`config.mk`:
```
export PLATFORM = asap7
export DESIGN_NAME = fetch_unit
export DESIGN_NICKNAME = d
export VERILOG_FILES = /design/src/rtl/fetch_unit_pkg.sv /design/src/rtl/fetch_imem.sv /design/src/rtl/fetch_unit.sv
export SDC_FILE = /design/constraint.sdc
export NUM_CORES = 2
export LEC_CHECK = 0
export ABC_AREA = 1
export BUFFER_PORTS_ARGS = -buffer_cell BUFx2_ASAP7_75t_R
export CAP_MARGIN = 10
export CORE_ASPECT_RATIO = 0.5
export CORE_MARGIN = 2.5
export CORE_UTILIZATION = 40
export CORNER = TC
export DETAILED_ROUTE_END_ITERATION = 16
export GPL_TIMING_DRIVEN = 0
export PLACE_DENSITY = 0.58
export SYNTH_ARGS = -nofsm -noshare
export SYNTH_HDL_FRONTEND = slang
export SYNTH_HIERARCHICAL = 1
export SYNTH_MINIMUM_KEEP_SIZE = 0
export SYNTH_SLANG_ARGS = --single-unit
```
`constraint.sdc`:
```
# times in ps, capacitances in fF
create_clock -name CLK -period 460 [get_ports CLK]
set_input_delay 46 -clock CLK [delete_from_list [all_inputs] [get_ports CLK]]
set_output_delay 46 -clock CLK [all_outputs]
set_load 1 [all_outputs]
```
`src/rtl/fetch_unit_pkg.sv`:
```
// -----------------------------------------------------------------------------
// fetch_unit_pkg
//   Definitions shared by the fetch stage and the controller: instruction
//   width, opcode constants, field slice helpers and the fetch FSM encoding.
//   Instruction format: [7:4] opcode, [3:0] operand (register index / imm4).
// -----------------------------------------------------------------------------
package fetch_unit_pkg;

  localparam int INSTR_W  = 8;
  localparam int OPCODE_W = 4;
  localparam int OPND_W   = 4;

  localparam logic [INSTR_W-1:0] INSTR_NOP = 8'h00;

  typedef enum logic [OPCODE_W-1:0] {
    OP_NOP   = 4'h0,
    OP_ADD   = 4'h1,
    OP_LDIMM = 4'hD,
    OP_HALT  = 4'hF
  } opcode_e;

  typedef enum logic [1:0] {
    ST_RUN,
    ST_LOAD,
    ST_FLUSH
  } fetch_state_e;

  function automatic logic [OPCODE_W-1:0] instr_opcode(input logic [INSTR_W-1:0] instr);
    return instr[INSTR_W-1 -: OPCODE_W];
  endfunction

  function automatic logic [OPND_W-1:0] instr_operand(input logic [INSTR_W-1:0] instr);
    return instr[OPND_W-1:0];
  endfunction

endpackage

```
`src/rtl/fetch_imem.sv`:
```
// -----------------------------------------------------------------------------
// fetch_imem
//   Instruction memory: 2**ADDR_W words of DATA_W bits, one synchronous write
//   port (program loader) and one asynchronous read port (fetch at pc).
// Ports
//   CLK    clock, rising edge
//   we     write enable
//   waddr  write address
//   wdata  write data
//   raddr  read address
//   rdata  read data, combinational from raddr
// -----------------------------------------------------------------------------
module fetch_imem #(
  parameter int ADDR_W = 8,
  parameter int DATA_W = 8
) (
  input  logic              CLK,
  input  logic              we,
  input  logic [ADDR_W-1:0] waddr,
  input  logic [DATA_W-1:0] wdata,
  input  logic [ADDR_W-1:0] raddr,
  output logic [DATA_W-1:0] rdata
);

  logic [DATA_W-1:0] mem [2**ADDR_W];

  // NOTE: the array has no reset on purpose; a reset of a RAM cannot map onto
  // memory macros and loaded programs must survive a core reset.
  always_ff @(posedge CLK) begin
    if (we) begin
      mem[waddr] <= wdata;
    end
  end

  assign rdata = mem[raddr];

endmodule

```
`src/rtl/fetch_unit.sv`:
```
// -----------------------------------------------------------------------------
// fetch_unit
//   Instruction-fetch stage: owns the instruction memory, pc and IR, applies
//   the controller's LoadIR/IncPC/LoadPC/SelPC, and fills the memory from the
//   program-load port while the core is held.
// Ports
//   CLK, CLB    clock (rising) / asynchronous active-low reset
//   LoadIR      capture imem[pc] into IR
//   IncPC       pc <= pc + 1 (wraps)
//   LoadPC      pc <= jump target (has priority over IncPC)
//   SelPC       target source: 1 = reg_data, 0 = zero-extended IR operand
//   reg_data    register-file value used as jump target
//   prog_mode   level: 1 = program load requested, 0 = run
//   prog_valid  program word valid
//   prog_data   program word
//   prog_ready  a program word is accepted this cycle
//   hold        core must stay in RESET (loading or flushing)
//   Opcode      imem[pc][7:4], combinational
//   ir_opcode   IR[7:4]
//   ir_operand  IR[3:0]
//   pc          program counter
// -----------------------------------------------------------------------------
module fetch_unit
  import fetch_unit_pkg::*;
#(
  parameter int PC_W    = 8,
  parameter int INSTR_W = fetch_unit_pkg::INSTR_W
) (
  input  logic                CLK,
  input  logic                CLB,
  input  logic                LoadIR,
  input  logic                IncPC,
  input  logic                LoadPC,
  input  logic                SelPC,
  input  logic [7:0]          reg_data,
  input  logic                prog_mode,
  input  logic                prog_valid,
  input  logic [INSTR_W-1:0]  prog_data,
  output logic                prog_ready,
  output logic                hold,
  output logic [OPCODE_W-1:0] Opcode,
  output logic [OPCODE_W-1:0] ir_opcode,
  output logic [OPND_W-1:0]   ir_operand,
  output logic [PC_W-1:0]     pc
);

  localparam logic [PC_W-1:0] PC_MAX = {PC_W{1'b1}};

  fetch_state_e       state, next_state;
  logic [INSTR_W-1:0] ir;
  logic [INSTR_W-1:0] imem_rdata;
  logic [PC_W-1:0]    wr_ptr;
  logic               full;
  logic               mem_we;
  logic               run_update;
  logic               load_entry;
  logic [PC_W-1:0]    jump_target;

  fetch_imem #(
    .ADDR_W (PC_W),
    .DATA_W (INSTR_W)
  ) u_imem (
    .CLK   (CLK),
    .we    (mem_we),
    .waddr (wr_ptr),
    .wdata (prog_data),
    .raddr (pc),
    .rdata (imem_rdata)
  );

  // Register updates happen only in RUN with no load request pending, so a
  // prog_mode rise aborts the instruction in flight on the entry edge itself.
  assign load_entry  = (state == ST_RUN) && prog_mode;
  assign run_update  = (state == ST_RUN) && !prog_mode;
  assign hold        = (state != ST_RUN);
  assign prog_ready  = (state == ST_LOAD) && !full;
  assign mem_we      = prog_valid && prog_ready;
  assign jump_target = SelPC ? reg_data[PC_W-1:0] : PC_W'(instr_operand(ir));

  assign Opcode     = instr_opcode(imem_rdata);
  assign ir_opcode  = instr_opcode(ir);
  assign ir_operand = instr_operand(ir);

  // NOTE: all sequential state uses non-blocking assignments so every register
  // samples pre-edge values; this is what lets LoadIR+LoadPC use the old IR.
  always_ff @(posedge CLK or negedge CLB) begin
    if (!CLB) begin
      state <= ST_RUN;
    end else begin
      state <= next_state;
    end
  end

  // NOTE: next_state takes a default before the case so no path leaves it
  // unassigned, which would otherwise infer a latch.
  always_comb begin
    next_state = state;
    unique case (state)
      ST_RUN:   if (prog_mode)  next_state = ST_LOAD;
      ST_LOAD:  if (!prog_mode) next_state = ST_FLUSH;
      ST_FLUSH: next_state = ST_RUN;
      default:  next_state = ST_RUN;
    endcase
  end

  always_ff @(posedge CLK or negedge CLB) begin
    if (!CLB) begin
      pc <= '0;
      ir <= INSTR_NOP;
    end else if (state == ST_FLUSH) begin
      pc <= '0;
      ir <= INSTR_NOP;
    end else if (run_update) begin
      if (LoadIR) begin
        ir <= imem_rdata;
      end
      if (LoadPC) begin
        pc <= jump_target;
      end else if (IncPC) begin
        pc <= pc + PC_W'(1);
      end
    end
  end

  // wr_ptr wraps to 0 after the last address; full then blocks further writes.
  always_ff @(posedge CLK or negedge CLB) begin
    if (!CLB) begin
      wr_ptr <= '0;
      full   <= 1'b0;
    end else if (load_entry) begin
      wr_ptr <= '0;
      full   <= 1'b0;
    end else if (mem_we) begin
      wr_ptr <= wr_ptr + PC_W'(1);
      if (wr_ptr == PC_MAX) begin
        full <= 1'b1;
      end
    end else if (state == ST_FLUSH) begin
      wr_ptr <= '0;
    end
  end

endmodule

```
==> results.md <==
* Power density cells at 10920 mW/mm2
* M2 usage at 0.4181
* Crit-path most repeated cell: OAI21x1
* RSZ-0062 raised after global routing: yes
* Synth Area per Inst at 0.1262 um2
* RD Place Congestion at 0.7481
* Largest net degree at the start of global routing at 27
* Avg Vias per Cell at 10.53
* Num rows at 161
* Share of cells above drive strength 1 at 0.2577
* CTS tree: done
* Fin. max-slew vios at 0
* Initial Util at 0.4028
* H-tree levels at 3
* Grt M3 use at 0.3710
* Fin. Hold Viols at 0
* Synth area leaders: DFFHQNx1 (39%), NOR2x1 (11%), OA21x2 (9.6%), NAND2x1 (8.7%), AO21x1 (8.7%)
* WP data arrival at 652 ps
* Crit-path max cell delay at 65 ps
* Via count at 139800
* Setup crit start kind: flip-flop
* Slowest CP cell: DFFASRHQNx1
* Post-Syn Area at 0.001532 mm2
* Fin nets at 12650
* Clk slew on worst S/H paths at 18 ps
* CTS max path bufs at 3
* Critical Path Sink: Opcode[1]
* Post-synth top cells: DFFHQNx1 (2048), NOR2x1 (1892), NAND2x1 (1530), AO21x1 (1517), OA21x2 (1441)
* Failing checks: negative setup slack
* Status: finished with violations
* Core ar. at 0.003803 mm2
* # port buffers at 40
* Diode count at 0
* Die ar. at 0.004511 mm2
* GRT Overall Usage at 0.2188
* Yosys top cell area share at 0.3898
* Max-capacitance violation count at 0
* CTS root buf: BUFx24
* Routed Wire Length at 87110 um
* Area grow syn2layout at 8.913%
* Grt M4 use at 0.2241
* Critical Path Source: pc[1]
* Yosys reg bits at 2075
* Hold Slack at 29.02 ps
* Actual slew at the worst max-slew pin at 239.5 ps
* Ys flop type: DFFHQNx1
* Period utilisation layout at 1.517
* Most Crowded Layer GR: M2
* Maximum vdd ir drop at 0.009194 V
* Cell with the most instances after synthesis: DFFHQNx1
* Worst flop-to-flop path startpoint: pc[1]
* R2R setup slack at -126 ps
* Global route overflow at 0
* Setup WS pre-CTS at -178.6 ps
* Critical Path Fanout Max at 10
* Setup-failing EPs final at 269
* Area leader, netlist: DFFHQNx1
* Skew-Pair Late Insertion Delay at 124 ps
* Filler cell count in the final layout at 19190
* Yosys cell types at 39
* Sequential area share after synthesis at 0.3965
* Detailed Place HPWL at 58100 um
* Fin crit period at 698.0 ps
* Cells along the critical path: INVx2 -> BUFx6f -> INVx8 -> BUFx4f -> BUFx3 -> AO21x1 -> AOI21x1 -> NOR2x1 -> OAI21x1 -> NOR2x1 -> OAI21x1 -> OAI21x1 -> NOR2x2 -> NOR2x2 -> BUFx3
* Sink Count at 2075
* Async S/R FF share, synth at 0.01301
* Setup crit end kind: output pin
* Hold Path Depth at 4
* Antenna-violating nets left at 0
* Worst clock skew at 16.35 ps
* Syn Inst Count at 12140
* Vert. Die Dim at 48.76 um
* Number of global-route vias before repair at 98350
* Worst Path Class, Setup: flip-flop to output pin
* Ys Warns at 33
* First-pass GRT wire length at 104200 um
* CP Data Required Time at 414 ps
* IO Pins at 46
* CTS buffer count at 104
* Leakage at 1.694 uW
* Fmax at 1433 MHz
* RR Endpoint: ir[3]
* Worst slew margin at 0.2515
* Drt drc at 0
* Post-route setup slack at -238.0 ps
* R2r worst-path depth at 15
* Avg WL per Cell at 6.560 um
* Horiz. Die Dim at 92.52 um
* Initial DRC count at 3240
* First drt pass iteration count at 8
* Hold crit path type: primary input to flip-flop
==> flip-flops by register name, summed over array words and instances (netlist names) <==
register,flops
state,2
pc,8
wr_ptr,8
full,1
u_imem/mem,2048
ir,8
==> stage by stage <==
step / utilization / instances / total power, uW / cell area [um2] / TNS, ps
after global placement: 0.4083 / 12770 / 12370 / 1552 / -35758
after floorplan: - / 12170 / 9679 / 1533 / 0
after CTS: 0.4343 / 13160 / 17400 / 1652 / -1319
after detailed placement: 0.4083 / 12770 / 12380 / 1552 / -35620
final: 0.4388 / 13280 / 18220 / 1668 / -3404
after global routing: 0.4388 / 13280 / 17910 / 1668 / -1596
==> what timing repair did <==
| item | CTS | global route |
|---|---|---|
| endpoints found under the hold margin | 102 | 0 |
| setup buffers | 115 | 120 |
| setup endpoints to repair | 1188 | 290 |
| pin swaps | 124 | 57 |
| gates cloned | 2 | 3 |
| gates resized for setup | 615 | 129 |
| hold buffers | 75 | 0 |
==> cell type report <==
cell class / instances / area, um2 / area share
buffer: 983 / 108.6 / 0.06508
tap: 566 / 16.50 / 0.009892
multi-input combinational: 8088 / 795.5 / 0.4768
inverter: 988 / 43.78 / 0.02624
sequential: 2075 / 607.4 / 0.3641
clock inverter: 29 / 3.106 / 0.001861
timing repair buffer: 354 / 33.77 / 0.02024
tie: 27 / 1.181 / 0.0007078
clock buffer: 168 / 58.64 / 0.03515
==> cells by family after synthesis <==
| kind of cell | Yosys count | synth area share |
|---|---|---|
| simple gates | 3609 | 0.2097 |
| compound gates | 4473 | 0.3038 |
| flops | 2075 | 0.3965 |
| xor+xnor | 6 | 0.0006281 |
| other cells | 1 | 0.00002855 |
| buf+inv | 1977 | 0.08935 |
==> worst max-delay path: cells and delay by family (launching register included) <==
kind	cells	cell delay [ps]
and+or+nand+nor	4	90
AOI/OAI and AO/OA	5	142
DFF	1	65
buffers and inverters	6	158
==> cells in the final DEF (no fill, tap or decap), types with 165 or more instances in the layout <==
| cell type | synthesis | final |
|---|---|---|
| AO21x1 | 1517 | 1517 |
| NAND2x2 | 70 | 165 |
| AOI21x1 | 393 | 393 |
| DFFHQNx1 | 2048 | 2048 |
| BUFx2 | 401 | 481 |
| INVx1 | 977 | 969 |
| NAND2x1 | 1530 | 1435 |
| OA21x2 | 1441 | 1441 |
| NOR2x1 | 1892 | 1854 |
| BUFx3 | 339 | 459 |
| OAI21x1 | 953 | 953 |
==> where the power goes <==
group	internal (uW)	total, uW	switching (uW)
logic	2250	7830	5580
registers	5400	5430	36.2
clock network	2870	4960	2090
total	10500	18200	7700
==> worst min path at each step <==
stage            startpoint                  to  slack, ps
6_report       prog_data[5]  u_imem/mem[102][5]         29
5_1_grt        prog_data[5]  u_imem/mem[102][5]         18
4_1_cts               SelPC               pc[4]        0.8
3_5_place_dp      wr_ptr[6]           wr_ptr[6]         64
3_3_place_gp          pc[2]               pc[2]         63
2_1_floorplan           CLB                full         25
==> metal layers <==
metal  wire length (um)  share of wire
M6                 1311          0.015
M4                22140           0.25
M2                24340           0.28
M5                 5262          0.060
M3                34010           0.39
M7                   46        0.00053
Power figures use the tool's default switching activity.
